--- src/rtl/imm_pack.sv ---
// Two-stage immediate packer: merges an encoded immediate into a RISC-V style base word.
// Define IMM_PACK_RANGE_CHECK_EN to enable range/illegal-format checking and the error counter.
module imm_pack (
  input  logic        CLK,
  input  logic        RESETN,
  input  logic        IN_VALID,
  output logic        IN_READY,
  input  logic [31:0] BASE_INSTRUCTION,
  input  logic [31:0] IMMIDIATE,
  input  logic [2:0]  IMM_PICK,
  output logic        OUT_VALID,
  input  logic        OUT_READY,
  output logic [31:0] INSTRUCTION,
  output logic        IMM_ERROR,
  output logic [7:0]  ERR_COUNT
);

  localparam logic [2:0] PICK_I = 3'd0;
  localparam logic [2:0] PICK_S = 3'd1;
  localparam logic [2:0] PICK_U = 3'd2;
  localparam logic [2:0] PICK_B = 3'd3;
  localparam logic [2:0] PICK_J = 3'd4;

  logic        run_q;
  logic        s1_valid;
  logic        s1_err;
  logic [31:0] s1_base;
  logic [31:0] s1_imm;
  logic [2:0]  s1_pick;
  logic        s2_free;
  logic        s1_adv;
  logic        in_fire;
  logic        range_err;
  logic [31:0] merged;

  // Handshake: a transfer happens on a rising CLK edge where valid and ready are
  // both 1; a producer holds valid and data stable until the transfer occurs.
  assign s2_free  = !OUT_VALID || OUT_READY;
  assign s1_adv   = s1_valid && s2_free;
  assign IN_READY = run_q && (!s1_valid || s2_free);
  assign in_fire  = IN_VALID && IN_READY;

`ifdef IMM_PACK_RANGE_CHECK_EN
  logic hi11_same;
  logic hi12_same;
  logic hi20_same;

  assign hi11_same = (IMMIDIATE[31:11] == '0) || (IMMIDIATE[31:11] == '1);
  assign hi12_same = (IMMIDIATE[31:12] == '0) || (IMMIDIATE[31:12] == '1);
  assign hi20_same = (IMMIDIATE[31:20] == '0) || (IMMIDIATE[31:20] == '1);

  always_comb begin
    range_err = 1'b1;
    case (IMM_PICK)
      PICK_I, PICK_S: range_err = !hi11_same;
      PICK_U:         range_err = |IMMIDIATE[11:0];
      PICK_B:         range_err = IMMIDIATE[0] || !hi12_same;
      PICK_J:         range_err = IMMIDIATE[0] || !hi20_same;
      default:        range_err = 1'b1;
    endcase
  end

  always_ff @(posedge CLK or negedge RESETN) begin
    if (!RESETN) begin
      ERR_COUNT <= 8'd0;
    end else if (OUT_VALID && OUT_READY && IMM_ERROR && (ERR_COUNT != 8'hFF)) begin
      ERR_COUNT <= ERR_COUNT + 8'd1;
    end
  end
`else
  assign range_err = 1'b0;
  assign ERR_COUNT = 8'd0;
`endif

  // Out-of-range immediates still merge their truncated low bits.
  always_comb begin
    merged = s1_base;
    case (s1_pick)
      PICK_I: merged[31:20] = s1_imm[11:0];
      PICK_S: begin
        merged[31:25] = s1_imm[11:5];
        merged[11:7]  = s1_imm[4:0];
      end
      PICK_U: merged[31:12] = s1_imm[31:12];
      PICK_B: begin
        merged[31]    = s1_imm[12];
        merged[30:25] = s1_imm[10:5];
        merged[11:8]  = s1_imm[4:1];
        merged[7]     = s1_imm[11];
      end
      PICK_J: begin
        merged[31]    = s1_imm[20];
        merged[30:21] = s1_imm[10:1];
        merged[20]    = s1_imm[11];
        merged[19:12] = s1_imm[19:12];
      end
      default: merged = s1_base;
    endcase
  end

  always_ff @(posedge CLK or negedge RESETN) begin
    if (!RESETN) begin
      run_q       <= 1'b0;
      s1_valid    <= 1'b0;
      s1_err      <= 1'b0;
      s1_base     <= 32'd0;
      s1_imm      <= 32'd0;
      s1_pick     <= 3'd0;
      OUT_VALID   <= 1'b0;
      INSTRUCTION <= 32'd0;
      IMM_ERROR   <= 1'b0;
    end else begin
      run_q <= 1'b1;
      if (in_fire) begin
        s1_valid <= 1'b1;
        s1_err   <= range_err;
        s1_base  <= BASE_INSTRUCTION;
        s1_imm   <= IMMIDIATE;
        s1_pick  <= IMM_PICK;
      end else if (s1_adv) begin
        s1_valid <= 1'b0;
      end
      if (s1_adv) begin
        OUT_VALID   <= 1'b1;
        INSTRUCTION <= merged;
        IMM_ERROR   <= s1_err;
      end else if (OUT_READY) begin
        OUT_VALID <= 1'b0;
      end
    end
  end

endmodule
--- config.mk ---
export PLATFORM = ihp-sg13g2
export DESIGN_NAME = imm_pack
export DESIGN_NICKNAME = d
export VERILOG_FILES = /design/src/rtl/imm_pack.sv
export SDC_FILE = /design/constraint.sdc
export NUM_CORES = 1
export LEC_CHECK = 0
export BUFFER_PORTS_ARGS = -buffer_cell sg13g2_buf_2
export CAP_MARGIN = 20
export CELL_PAD_IN_SITES_DETAIL_PLACEMENT = 1
export CELL_PAD_IN_SITES_GLOBAL_PLACEMENT = 1
export CORE_MARGIN = 17
export CORE_UTILIZATION = 45
export DETAILED_ROUTE_END_ITERATION = 10
export PLACE_DENSITY_LB_ADDON = 0.08
export SLEW_MARGIN = 20
export SYNTH_ARGS = -nofsm -noshare
export SYNTH_HDL_FRONTEND = slang
export SYNTH_SLANG_ARGS = --single-unit
--- constraint.sdc ---
create_clock -name CLK -period 1.1 [get_ports CLK]
set_input_delay 0.165 -clock CLK [delete_from_list [all_inputs] [get_ports CLK]]
set_output_delay 0.165 -clock CLK [all_outputs]
set_load 0.03 [all_outputs]
--- ihp-sg13g2_excerpts/config.mk ---
# Some lines of ihp-sg13g2/config.mk
# The design's config.mk overrides what is set with ?=.
export DONT_USE_CELLS += \
sg13g2_lgcp_1 \
sg13g2_sighold \
sg13g2_slgcp_1 \
sg13g2_dfrbp_2
export IO_PLACER_V ?= Metal2
export IO_PLACER_H ?= Metal3
export MIN_ROUTING_LAYER    ?= Metal2
export MAX_ROUTING_LAYER    ?= Metal5
--- ihp-sg13g2_excerpts/tech.lef ---
# Some lines of ihp-sg13g2/lef/sg13g2_tech.lef
LAYER Metal1
  TYPE ROUTING ;
  DIRECTION HORIZONTAL ;
  PITCH 0.42 ;
  WIDTH 0.16 ;
END Metal1
LAYER Metal2
  TYPE ROUTING ;
  DIRECTION VERTICAL ;
  PITCH 0.48 ;
  WIDTH 0.20 ;
END Metal2
LAYER Metal3
  TYPE ROUTING ;
  DIRECTION HORIZONTAL ;
  PITCH 0.42 ;
  WIDTH 0.20 ;
END Metal3
LAYER Metal4
  TYPE ROUTING ;
  DIRECTION VERTICAL ;
  PITCH 0.48 ;
  WIDTH 0.20 ;
END Metal4
LAYER Metal5
  TYPE ROUTING ;
  DIRECTION HORIZONTAL ;
  PITCH 0.42 ;
  WIDTH 0.20 ;
END Metal5
# Some lines of ihp-sg13g2/lef/sg13g2_stdcell.lef
SITE CoreSite
  CLASS CORE ;
  SIZE 0.48 BY 3.78 ;
END CoreSite
--- ihp-sg13g2_excerpts/setRC.tcl ---
# Some lines of ihp-sg13g2/setRC.tcl
# kohm/um and pF/um, for estimates until the routed wires are extracted.
set_layer_rc -layer Metal2 -resistance 2.53519E-03 -capacitance 1.69121E-04
set_layer_rc -layer Metal3 -resistance 1.54329E-03 -capacitance 1.82832E-04
set_layer_rc -layer Metal4 -resistance 6.31424E-04 -capacitance 1.66454E-04
set_layer_rc -layer Metal5 -resistance 6.84051E-04 -capacitance 8.57431E-05
set_wire_rc -signal -resistance 2.07259E-03 -capacitance 1.73072E-04
set_wire_rc -clock -resistance 2.48603E-03 -capacitance 1.44812E-04
--- ihp-sg13g2_excerpts/cells.lib ---
/* Parts of the Liberty data used for synthesis and timing (excerpt, values as in the source). It
   holds, for a selection of cell families, the type with the most total area after synthesis of run
   1. It also covers part of the worst setup path after synthesis of run 1. Delay tables are given
   for some arcs of that path, cut to the rows and columns near its slews and loads. Of an arc's
   conditions, only those that set its delay on the path are kept. The other tables are samples, cut
   to their first index points. Other cells, attributes and tables are omitted. */
/* ihp-sg13g2/lib/sg13g2_stdcell_typ_1p20V_25C.lib */
library (sg13g2_stdcell_typ_1p20V_25C) {
  delay_model : table_lookup;
  capacitive_load_unit (1,pf);
  leakage_power_unit : "1pW";
  time_unit : "1ns";
  voltage_unit : "1V";
  nom_temperature : 25;
  nom_voltage : 1.2;
  operating_conditions (sg13g2_stdcell_typ_1p20V_25C) {
    process : 1;
    temperature : 25;
    voltage : 1.2;
  }
  lu_table_template (TIMING_DELAY_7x7ds1) {
    variable_1 : input_net_transition;
    variable_2 : total_output_net_capacitance;
  }
  power_lut_template (passive_POWER_7x1ds1) {
    variable_1 : input_transition_time;
  }
  cell (sg13g2_a22oi_1) {
    area : 10.8486;
    cell_leakage_power : 138.865;
    pin (Y) {
      direction : "output";
      function : "!((A1*A2)+(B1*B2))";
      max_capacitance : 0.3;
    }
    pin (A1) {
      direction : "input";
      capacitance : 0.00310361;
      rise_capacitance : 0.00308057;
      fall_capacitance : 0.00312665;
    }
    pin (A2) {
      direction : "input";
      capacitance : 0.00309569;
      rise_capacitance : 0.00314706;
      fall_capacitance : 0.00304433;
    }
    pin (B1) {
      direction : "input";
      capacitance : 0.00303787;
      rise_capacitance : 0.00317505;
      fall_capacitance : 0.0029007;
    }
    pin (B2) {
      direction : "input";
      capacitance : 0.00301539;
      rise_capacitance : 0.00307879;
      fall_capacitance : 0.002952;
    }
  }
  cell (sg13g2_and2_1) {
    area : 9.072;
    pin (X) {
      direction : "output";
      function : "(A*B)";
      max_capacitance : 0.3;
      timing () {
        related_pin : "B";
        timing_sense : positive_unate;
        timing_type : combinational;
        cell_fall (TIMING_DELAY_7x7ds1) {
          index_1 ("0.0186, 0.0966");
          index_2 ("0.0234, 0.039, 0.0648");
          values ( \
            "0.117965, 0.153018, 0.210706", \
            "0.155017, 0.190214, 0.247848" \
          );
        }
      }
    }
    pin (A) {
      direction : "input";
      capacitance : 0.00254256;
      rise_capacitance : 0.00254437;
      fall_capacitance : 0.00254074;
    }
    pin (B) {
      direction : "input";
      capacitance : 0.00253612;
      rise_capacitance : 0.0025895;
      fall_capacitance : 0.00248274;
    }
  }
  cell (sg13g2_buf_8) {
    area : 23.5872;
    pin (X) {
      direction : "output";
      function : "A";
      max_capacitance : 2.4;
      timing () {
        related_pin : "A";
        timing_sense : positive_unate;
        timing_type : combinational;
        cell_rise (TIMING_DELAY_7x7ds1) {
          index_1 ("0.0186, 0.0966");
          index_2 ("0.001, 0.1872, 0.312");
          values ( \
            "0.0558704, 0.128711, 0.172578", \
            "0.0936785, 0.167695, 0.211413" \
          );
        }
      }
    }
    pin (A) {
      direction : "input";
      capacitance : 0.00856578;
      rise_capacitance : 0.00870885;
      fall_capacitance : 0.00842272;
    }
  }
  cell (sg13g2_dfrbpq_1) {
    area : 48.9888;
    cell_leakage_power : 510.516;
    pin (Q) {
      direction : "output";
      function : "IQ";
      max_capacitance : 0.3;
      timing () {
        related_pin : "CLK";
        timing_sense : non_unate;
        timing_type : rising_edge;
        cell_rise (TIMING_DELAY_7x7ds1) {
          index_1 ("0.0186, 0.0966");
          index_2 ("0.001, 0.0234, 0.039, 0.0648");
          values ( \
            "0.156312, 0.221556, 0.264872, 0.336742", \
            "0.193883, 0.259702, 0.303134, 0.374646" \
          );
        }
      }
    }
    pin (CLK) {
      direction : "input";
      capacitance : 0.00276968;
      rise_capacitance : 0.00296935;
      fall_capacitance : 0.00253673;
      internal_power () {
        rise_power (passive_POWER_7x1ds1) {
          index_1 ("0.0186, 0.0966");
          values ( \
            "0.0110468, 0.0106605" \
          );
        }
      }
    }
    pin (D) {
      direction : "input";
      capacitance : 0.00141962;
      rise_capacitance : 0.00140953;
      fall_capacitance : 0.00142972;
    }
    pin (RESET_B) {
      direction : "input";
      capacitance : 0.00508666;
      rise_capacitance : 0.00509659;
      fall_capacitance : 0.00507838;
    }
    ff (IQ,IQN) {
      clear : "RESET_B'";
      clocked_on : "CLK";
      next_state : "D";
    }
  }
  cell (sg13g2_mux2_1) {
    area : 18.144;
    cell_leakage_power : 246.339;
    pin (X) {
      direction : "output";
      function : "(!S*A0)+(S*A1)";
      max_capacitance : 0.3;
      timing () {
        related_pin : "S";
        timing_sense : negative_unate;
        timing_type : combinational;
        when : "(A0 * !A1)";
        cell_fall (TIMING_DELAY_7x7ds1) {
          index_1 ("0.0186, 0.0966");
          index_2 ("0.001, 0.0234");
          values ( \
            "0.138607, 0.204684", \
            "0.171992, 0.237997" \
          );
        }
      }
    }
    pin (A0) {
      direction : "input";
      capacitance : 0.00278055;
      rise_capacitance : 0.00282301;
      fall_capacitance : 0.00273808;
    }
    pin (A1) {
      direction : "input";
      capacitance : 0.00288461;
      rise_capacitance : 0.0029269;
      fall_capacitance : 0.00284232;
    }
    pin (S) {
      direction : "input";
      capacitance : 0.00505031;
      rise_capacitance : 0.00509659;
      fall_capacitance : 0.00500403;
    }
  }
  cell (sg13g2_nand2_2) {
    area : 10.8864;
    pin (Y) {
      direction : "output";
      function : "!(A*B)";
      max_capacitance : 0.6;
      timing () {
        related_pin : "B";
        timing_sense : negative_unate;
        timing_type : combinational;
        cell_rise (TIMING_DELAY_7x7ds1) {
          index_1 ("0.0186, 0.0966, 0.174, 0.3294");
          index_2 ("0.001, 0.0468, 0.078");
          values ( \
            "0.0246127, 0.0903247, 0.133784", \
            "0.0487727, 0.133504, 0.17829", \
            "0.0611994, 0.168046, 0.21761", \
            "0.0776601, 0.22231, 0.28416" \
          );
        }
      }
    }
    pin (A) {
      direction : "input";
      capacitance : 0.00559162;
      rise_capacitance : 0.00568422;
      fall_capacitance : 0.00549903;
    }
    pin (B) {
      direction : "input";
      capacitance : 0.00571313;
      rise_capacitance : 0.00595231;
      fall_capacitance : 0.00547395;
    }
  }
  cell (sg13g2_nand3b_1) {
    area : 12.7008;
    pin (Y) {
      direction : "output";
      function : "!(!A_N*B*C)";
      max_capacitance : 0.3;
      timing () {
        related_pin : "B";
        timing_sense : negative_unate;
        timing_type : combinational;
        cell_fall (TIMING_DELAY_7x7ds1) {
          index_1 ("0.0186, 0.0966, 0.174");
          index_2 ("0.001, 0.0234");
          values ( \
            "0.0562315, 0.19242", \
            "0.0810279, 0.225939", \
            "0.0980159, 0.25704" \
          );
        }
      }
    }
    pin (A_N) {
      direction : "input";
      capacitance : 0.00222256;
      rise_capacitance : 0.00225252;
      fall_capacitance : 0.00219259;
    }
    pin (B) {
      direction : "input";
      capacitance : 0.00297309;
      rise_capacitance : 0.00307879;
      fall_capacitance : 0.00286738;
    }
    pin (C) {
      direction : "input";
      capacitance : 0.00298984;
      rise_capacitance : 0.00311115;
      fall_capacitance : 0.00286853;
    }
  }
}
# Cells and area after synthesis of run 1, for the excerpt's cell types
[synth_cell_usage]
columns = ["cell_type", "n", "area_um2"]
rows = [
  ["dfrbpq_1", 102, 4996.9],
  ["mux2_1", 117, 2122.8],
  ["a22oi_1", 19, 206.1],
  ["buf_8", 4, 94.3],
  ["and2_1", 5, 45.4],
  ["nand3b_1", 1, 12.7],
  ["nand2_2", 1, 10.9],
  ["types not in the excerpt (17)", 62, 524.4],
  ["all cells", 311, 8013.5],
]

# Cell delays on the worst setup path before layout of run 1
# Ideal clock, no wire load.
[synth_path_start]
path_kind = "register to register"
launch_clock_arrival_ns = 0.0000
[synth_arcs]
columns = ["cell_type", "arc", "edges", "in_slew_ns", "fanout", "output_load_pF", "arc_delay_ns", "t_out_ns"]
rows = [
  ["dfrbpq_1", "CLK to Q", "rise to rise", 0.0000, 3, 0.0362, 0.2480, 0.2480],
  ["nand3b_1", "B to Y", "rise to fall", 0.1545, 2, 0.0053, 0.1238, 0.3718],
  ["and2_1", "B to X", "fall to fall", 0.0855, 2, 0.0355, 0.1770, 0.5488],
  ["nand2_2", "B to Y", "fall to rise", 0.1166, 5, 0.0194, 0.0882, 0.6370],
  ["buf_8", "A to X", "rise to rise", 0.0688, 10, 0.0582, 0.1028, 0.7398],
  ["buf_8", "A to X", "rise to rise", 0.0439, 10, 0.0510, 0.0878, 0.8276],
  ["mux2_1", "S to X", "rise to fall", 0.0395, 1, 0.0014, 0.1488, 0.9764],
]
[synth_capture]
arrival_time_ns = 0.9764
required_ns = 0.9783
path_slack_ns = 0.0019

==> out/qor.yml, run 1 <==
status: "complete, but fails checks"
violations: "max-fanout violations"
syn_avg_cell_area_um2: 25.8
slew_violations: 0
seqPwrFrac_pct: 60.1
switching_share_pct: 22.0
fillerInstances: 992
fp.dieH_um: 167
area_delta_synth_final_pct: 28.6
synthMuxAreaShare_pct: 26.5
pwr-share-clk_pct: 18.6
r2r_end: "s1_imm[13]"
cts_tree: "built"
synth_area_leaders: "dfrbpq_1, mux2_1, a22oi_1, o21ai_1, buf_2"
wl_mm: 15.3
tns_ns: 0
max_slew_margin_pct: 89.6
syn_inst: 311
layout-drive-gt1-share_pct: 30.6
ys_ff_latch: 102
cp.required_ns: 0.94
num_rows: 34
tightestPinTransition_ns: 0.261
synthDistinctLibCells: 24
hold_viol: 0
critical_path_class: "reg2out"
io_pins: 114
nets: 573
clock.fmax_mhz: 968
final_common_cell: "buf_2"
num_antenna_cells: 0
final.setup_skew_ns: 0.00564
synth-simple-area-share_pct: 2.67
dieArea_um2: 28000
power.density_nw_per_um2: 1050
fin_area_um2: 10300
utilization_pct: 60.3
cts_sinks: 102
reg2reg_setup_slack_ns: 0.08
post-dp-hpwl_mm: 11.9
vias_per_cell: 5.76
ir_worst_vdd_uv: 12400
taps: 0
holdPathStages: 2
synth-compound-area-share_pct: 4.32
period_needed_ns: 1.03
path_clk_slew_ns: 0.04
cp.arrival_ns: 0.87
grt_pass1_wl_mm: 22.9
r2r-start: "s1_valid"
clkLatencyLatePin_ns: 0.33
route.vias.total: 2940
cts_max_level: 4
hold_path_end: "s1_base[5]"
power_leakage_nw: 467
wirelength_metal2_mm: 8.62
die_w_um: 167
cts-root-buf: "buf_4"
drv_fanout: 1
synth_warnings: 1
synth_xor_area_share_pct: 0.181
setup_viol: 0
core-area_um2: 17100
portBuffers: 104
final_cell_mix: "buf_2, mux2_1, dfrbpq_1"
top_layer_used: "Metal4"
initial_core_util_pct: 46.9
path_max_fanout: 3
clk_path_buf_depth: 2
first_iter_violations: 81
track_usage_pct: 7.33
netlist_area_um2: 8010
period_share_pct: 94.0
crit_path_end_kind: "output pin"
power.internal_mw: 8.47
cap_violations: 0
switching_power_mw: 2.39
synth_largest_area_cell: "dfrbpq_1"
antenna_found_initial: 0
place_congestion: 0.510
power_frac_comb_pct: 21.3
drcViolationCount: 0
dr_wl_metal3_mm: 6.61
synth_top_cell_area_share_pct: 62.4
wire_per_inst_um: 30.0
min-delay-path-class: "in2reg"
ys_seq_area_share_pct: 62.4
grt_pass1_vias: 3240
ant_nets: 0
cp-start-kind: "register"
synth_ff_type: "dfrbpq_1"
cts_buffers: 17
grt_max_degree: 17
dr_wl_metal4_um: 91
r2r_cells: 6
hp-start: "BASE_INSTRUCTION[5]"
postPlaceCellArea_um2: 9280
synth_comb_area_leader: "multiplexers"
drtPass1Iterations: 4
grt.overflow.total: 0
area by class of cell:
type,instances,area [µm²],share of cell area (%)
Multi-Input combinational cell,176,2700,26.2
Clock buffer,17,392,3.80
Inverter,3,16.3,0.158
Sequential cell,102,5000,48.5
Tie cell,10,72.6,0.704
Clock inverter,10,54.4,0.528
Timing Repair Buffer,192,2070,20.1
layer usage:
metal	global-route usage (%)	vias up
Metal1	-	1572
Metal4	0	0
Metal2	18.5	1355
Metal5	0	-
Metal3	11.6	13
worst max-delay path, cell delays in order, from the launching register on:
cell      delay, ns
dfrbpq_1       0.19
nand3b_1       0.12
and2_1         0.11
buf_2          0.12
cell usage after synthesis (2+ instances only):
master / count
mux2_1: 117
dfrbpq_1: 102
a22oi_1: 19
buf_1: 13
o21ai_1: 12
buf_2: 11
nand2_1: 7
and2_1: 5
buf_8: 4
inv_1: 3
nand2b_1: 3
a21oi_1: 2
nand4_1: 2
logic make-up (layout without fill, tap and decap cells):
kind of cell | count (synthesis) | after routing
other | 2 | 10
buffers and inverters | 31 | 222
AND/OR/NAND/NOR | 24 | 24
multiplexers | 117 | 117
XOR/XNOR | 1 | 1
AO/OA/AOI/OAI | 34 | 34
flip-flops | 102 | 102
flip-flops by register name, indices dropped and copies added (netlist names):
signal	cells
s1_valid	1
s1_pick	3
run_q	1
s1_base	32
OUT_VALID	1
s1_imm	32
INSTRUCTION	32
through the flow:
| step | cells | worst slack, ns | hold WS, ns | power (mW) |
|---|---|---|---|---|
| 2_1_floorplan | 319 | 0.00188 | 0.262 | 7.94 |
| 3_3_place_gp | 447 | 0.0494 | 0.290 | 8.79 |
| 3_5_place_dp | 447 | 0.0119 | 0.298 | 8.84 |
| 4_1_cts | 474 | 0.0295 | 0.00315 | 10.9 |
| 5_1_grt | 510 | -0.0165 | 0.000312 | 11.3 |
| 6_report | 510 | 0.0665 | 0.0215 | 10.9 |
power by group through the flow:
stage	sequential [mW]	combinational (mW)	clock (mW)
final	6.53	2.31	2.02
after global routing	6.61	2.48	2.23
after CTS	6.54	2.26	2.07
after global placement	6.58	2.21	0
after floorplan	6.93	1.01	0
after detailed placement	6.59	2.25	0
what timing repair did:
action / in CTS / in global routing
endpoints found under the setup margin: 0 / 19
hold endpoints to repair: 0 / 35
resized for setup: 0 / 2
hold buffers: 0 / 35
setup buffers: 0 / 1
worst max path at each step:
stage,start,end,slack (ns),cells after the start
finish,s1_valid,IN_READY,0.07,3
global route,OUT_VALID,IN_READY,-0.02,3
CTS,OUT_VALID,IN_READY,0.03,3
detailed placement,OUT_READY,s1_base[19],0.01,7
global placement,OUT_READY,s1_base[0],0.05,7
floorplan,OUT_VALID,s1_base[20],0.002,6
No activity file was read; power rests on OpenSTA's default activity.
==> run 2: changes to the inputs <==
CORE_MARGIN = 22   (was 17)
CORE_UTILIZATION = 35   (was 45)
SLEW_MARGIN = 5   (was 20)
==> run 2 against run 1 <==
  * The flow still finishes with violations (max-fanout violations)
  * Critical path type is now reg2reg
  * Worst setup slack got worse by 0.0018 ns
  * Clock power rose by 63%
  * Sequential share of layout area up 0.87 points
  * Critical path depth increased by 3
  * Final cell count is 7.3% lower
==> out/qor.yml, run 2 (synthesized netlist as in run 1, its figures left out) <==
ctsHoldBuffers: 0  # unchanged
ir_worst_vdd_uv: 9550  # -23%
cp-start-kind: "register"
layout-drive-gt1-share_pct: 31.7  # +1.1 points
route.vias.total: 2778  # -5.5%
nets: 536  # -6.5%
drtPass1Iterations: 4  # unchanged
cp.required_ns: 1.28  # +0.34 ns
cts_sinks: 102  # unchanged
vias_per_cell: 5.87  # +1.9%
r2r_cells: 6  # unchanged
portBuffers: 104  # unchanged
critPathLaunch: "s1_valid"
grt_max_degree: 17  # unchanged
cts-root-buf: "buf_8"
period_needed_ns: 1.04  # +0.00179 ns
dieArea_um2: 38100  # +36%
power.total_mw: 12.1  # +11%
r2r_end: "s1_base[7]"
path_cells: "nand3b_1, and2_1, nand2_2, buf_2, buf_8, mux2_1"
initial_core_util_pct: 36.0  # -11 points
num_antenna_cells: 0  # unchanged
grt_pass1_wl_mm: 24.3  # +6.2%
num_rows: 39  # +15%
critical_path_class: "reg2reg"
final.setup_skew_ns: 0.00302  # -0.00263 ns
wl_mm: 16.2  # +5.5%
drv_fanout: 1  # unchanged
clkLatencyLatePin_ns: 0.30  # -0.03 ns
rsz0062_at_grt: "false"
power_leakage_nw: 809  # +73%
cts_buffers: 17  # unchanged
path_clk_slew_ns: 0.03  # about the same
reg2reg_setup_slack_ns: 0.06  # -0.02 ns
path_max_fanout: 8  # +5
setup_viol: 0  # unchanged
track_usage_pct: 5.76  # -1.6 points
area_delta_synth_final_pct: 26.3
min-delay-path-class: "in2reg"
final_common_cell: "mux2_1"
largestRegisters: "INSTRUCTION: 32 flops, s1_base: 32 flops, s1_imm: 32 flops"
cap_violations: 0  # unchanged
hold_viol: 0  # unchanged
r2r-start: "s1_valid"
status: "complete, but fails checks"
clock.fmax_mhz: 966  # -0.17%
power.density_nw_per_um2: 1190  # +13%
cp_num_buf_inv: 2  # +1
tightestPinTransition_ns: 0.266  # +0.00556 ns
crit_family: "simple AND/OR/NAND/NOR gates"
slew_violations: 0  # unchanged
grt_pass1_vias: 3280  # +1.2%
post-dp-hpwl_mm: 12.9  # +8.8%
drcViolationCount: 0  # unchanged
first_iter_violations: 81  # unchanged
die_w_um: 195  # +17%
cp_slowest_stage_delay_ns: 0.20  # about the same
cp.arrival_ns: 1.21  # +0.34 ns
crit_path_end_kind: "register"
taps: 0  # unchanged
place_congestion: 0.545  # +6.9%
clk_path_buf_depth: 2  # unchanged
core-area_um2: 22300  # +30%
fillerInstances: 1387  # +40%
io_pins: 114  # unchanged
cts_tree: "built"
tns_ns: 0  # unchanged
final_cell_mix: "mux2_1, buf_2, dfrbpq_1"
antenna_found_initial: 0  # unchanged
dp_slack_ns: 0.0196  # +0.00768 ns
fp.dieH_um: 195  # +17%
grt.overflow.total: 0  # unchanged
path_depth: 6  # +3
wire_per_inst_um: 34.2  # +14%
endpoint: "s1_base[7]"
period_share_pct: 94.1  # +0.16 points
max_slew_margin_pct: 89.4  # -0.22 points
ant_nets: 0  # unchanged
crit_path_top_delay_cell: "dfrbpq_1"
hp-start: "BASE_INSTRUCTION[5]"
cts_max_level: 4  # unchanged
fin_ws_ns: 0.0647  # -0.00179 ns
violations: "max-fanout violations"
[run 2: repair_timing]
item | 4_1_cts | 5_1_grt
resized for setup | 0 | 2
setup buffers | 0 | 1
setup endpoints to repair | 0 | 24
[run 2: through the flow]
step	cells	utilization [%]	hold WS (ns)	area, µm²
floorplan	319	-	0.262	8070
global placement	445	41.7	0.285	9300
detailed placement	445	41.7	0.296	9300
CTS	472	45.3	0.0425	10100
global route	473	45.4	0.0305	10100
finish	473	45.4	0.0593	10100
[run 2: power by group]
part	switching (mW)	internal (mW)	total, mW
combinational	1.12	1.12	2.24
clock	1.10	2.20	3.30
sequential	0.354	6.17	6.52
[run 2: cell type report]
class                   count  area [µm²]  share of cell area, %
tie cells                  10        72.6                  0.717
clock inverters            10        54.4                  0.538
repair buffers            155        1530                   15.1
inverters                   3        16.3                  0.161
clock buffers              17         749                   7.41
multi-input cells         176        2700                   26.7
flip-flops and latches    102        5000                   49.4
[run 2: worst min-delay path by stage]
| stage | cells past startpoint | end |
|---|---|---|
| after floorplan | 0 | INSTRUCTION[0] |
| after global placement | 1 | OUT_VALID |
| after detailed placement | 1 | OUT_VALID |
| after CTS | 2 | s1_base[5] |
| after global routing | 2 | s1_imm[16] |
| final | 2 | s1_base[5] |
[run 2: metal layers]
| metal | wire length, µm | share of wire (%) | track usage, % |
|---|---|---|---|
| Metal5 | 0 | 0 | 0 |
| Metal4 | 5 | 0.031 | 0 |
| Metal3 | 7680 | 48 | 9.93 |
| Metal2 | 8470 | 52 | 13.5 |
==> run 3: changes to the inputs <==
SETUP_SLACK_MARGIN = 0.1   (was not set)
==> run 3 against run 2 <==
  * Clock skew grew 0.0020 ns
  * Critical path type unchanged
  * Largest cell class unchanged
  * Routed wire length grew 3.5%
  * Largest power group unchanged
  * Clock power grew 3%
  * Clock-buffer cell count grew 5
  * Highest routed layer unchanged
  * The flow still finishes with violations (max-fanout violations)
==> out/qor.yml, run 3 (synthesized netlist as in run 1, its figures left out) <==
status: "complete, but fails checks"
violations: "max-fanout violations"
max_slew_margin_pct: 90.3  # +0.95 points
final_cell_mix: "mux2_1, buf_2, dfrbpq_1"
cp.arrival_ns: 1.15  # -0.06 ns
final_common_cell: "mux2_1"
ir_worst_vdd_uv: 39300  # +310%
rsz0062_at_grt: "true"
taps: 0  # unchanged
io_pins: 114  # unchanged
path_clk_slew_ns: 0.03  # about the same
hold_viol: 0  # unchanged
cts_tree: "built"
wire_per_inst_um: 34.5  # +0.91%
vias_per_cell: 5.80  # -1.3%
drtPass1Iterations: 4  # unchanged
wirelength_metal2_mm: 9.02  # +6.4%
clkLatencyLatePin_ns: 0.29  # about the same
route.vias.total: 2812  # +1.2%
grt_max_degree: 17  # unchanged
nets: 543  # +1.3%
ant_nets: 0  # unchanged
tns_ns: 0  # unchanged
utilization_pct: 46.9  # +1.5 points
cp_num_buf_inv: 2  # unchanged
post-dp-hpwl_mm: 13.0  # +1.0%
clk_path_buf_depth: 2  # unchanged
dieArea_um2: 38100  # unchanged
period_needed_ns: 0.985  # -0.0507 ns
cts_max_level: 4  # unchanged
power_leakage_nw: 797  # -1.5%
antenna_found_initial: 0  # unchanged
cp_slowest_stage_delay_ns: 0.20  # about the same
path_cells: "nand3b_1, and2_2, nand2_2, buf_16, buf_16, mux2_1"
portBuffers: 104  # unchanged
fp.dieH_um: 195  # unchanged
layout-drive-gt1-share_pct: 33.6  # +1.9 points
drv_fanout: 1  # unchanged
tightestPinTransition_ns: 0.243  # -0.0238 ns
clock.fmax_mhz: 1020  # +5.1%
core-area_um2: 22300  # unchanged
fin_ws_ns: 0.115  # +0.0507 ns
place_congestion: 0.532  # -2.3%
path_max_fanout: 8  # unchanged
cts_sinks: 102  # unchanged
placed_cells: 445  # unchanged
period_share_pct: 89.5  # -4.6 points
num_rows: 39  # unchanged
power.density_nw_per_um2: 1170  # -1.5%
first_iter_violations: 74  # -8.6%
crit_family: "simple AND/OR/NAND/NOR gates"
wl_mm: 16.7  # +3.5%
grt_pass1_wl_mm: 25.0  # +3.1%
cap_violations: 0  # unchanged
fin_hold_ws_ns: 0.0637  # +0.00440 ns
slew_violations: 0  # unchanged
cts_buffers: 17  # unchanged
track_usage_pct: 5.93  # +0.16 points
min-delay-path-class: "in2reg"
grt_pass1_vias: 3401  # +3.7%
crit_path_end_kind: "register"
initial_core_util_pct: 36.0  # unchanged
ctsHoldBuffers: 0  # unchanged
final.setup_skew_ns: 0.00503  # +0.00201 ns
num_antenna_cells: 0  # unchanged
critical_path_class: "reg2reg"
cts-root-buf: "buf_8"
stdcell_count: 485  # +2.5%
dp_slack_ns: 0.0269  # +0.00733 ns
area_delta_synth_final_pct: 30.4
setup_viol: 0  # unchanged
grt.overflow.total: 0  # unchanged
cp-start-kind: "register"
cpMostUsedCell: "buf_16"
dr_wl_metal3_mm: 7.70  # +0.20%
cp.required_ns: 1.27  # about the same
drcViolationCount: 0  # unchanged
dr_wl_metal4_um: 7  # +40%
largestRegisters: "INSTRUCTION: 32 flops, s1_base: 32 flops, s1_imm: 32 flops"
crit_path_top_delay_cell: "dfrbpq_2"
die_w_um: 195  # unchanged
[run 3: worst paths after layout]
path | start | end | cells past startpoint | slack [ns]
max reg2reg | OUT_VALID | s1_imm[14] | 6 | 0.12
min | BASE_INSTRUCTION[2] | s1_base[2] | 2 | 0.06
min in group asynchronous | RESETN | INSTRUCTION[21] | 2 | 0.17
max in group asynchronous | RESETN | s1_base[17] | 3 | 0.55
max | OUT_VALID | s1_imm[14] | 6 | 0.12
min reg2reg | s1_valid | OUT_VALID | 1 | 0.30
[run 3: final cells by class]
| cell class | count | area, µm² |
|---|---|---|
| Clock buffer | 22 | 786 |
| Sequential cell | 102 | 5010 |
| Multi-Input combinational cell | 176 | 2700 |
| Timing Repair Buffer | 162 | 1810 |
| Clock inverter | 10 | 54.4 |
| Tie cell | 10 | 72.6 |
| Fill cell | 1352 | 11800 |
| Inverter | 3 | 16.3 |
[run 3: metal layers]
| metal | vias to the layer above | share of wire (%) | GRT usage [%] |
|---|---|---|---|
| Metal1 | 1520 | - | - |
| Metal2 | 1288 | 54 | 14.2 |
| Metal3 | 4 | 46 | 9.97 |
| Metal4 | 0 | 0.042 | 0 |
| Metal5 | - | 0 | 0 |
[run 3: worst reg2reg max path, stage by stage, from the launching register on]
cell and delay (ns):
dfrbpq_2 0.20, nand3b_1 0.10, and2_2 0.13, nand2_2 0.08, buf_16 0.11, buf_16 0.08
mux2_1 0.16
[run 3: power by group]
part           total (mW)  switching, mW  internal [mW]
clock                3.39           1.13           2.25
combinational        2.35           1.16           1.19
sequential           6.53          0.356           6.18
[run 3: metrics by stage]
step           power (mW)  instance area [µm²]
2_1_floorplan        7.94                 8080
3_3_place_gp         8.84                 9240
3_5_place_dp         8.87                 9240
4_1_cts              12.3                10100
5_1_grt              12.8                10400
6_report             12.3                10400
[run 3: repair_timing]
item                                    4_1_cts  5_1_grt
endpoints found under the hold margin         0        0
pin swaps                                     1        4
setup buffers                                 3        5
endpoints found under the setup margin       53       81
resized for setup                             5       31
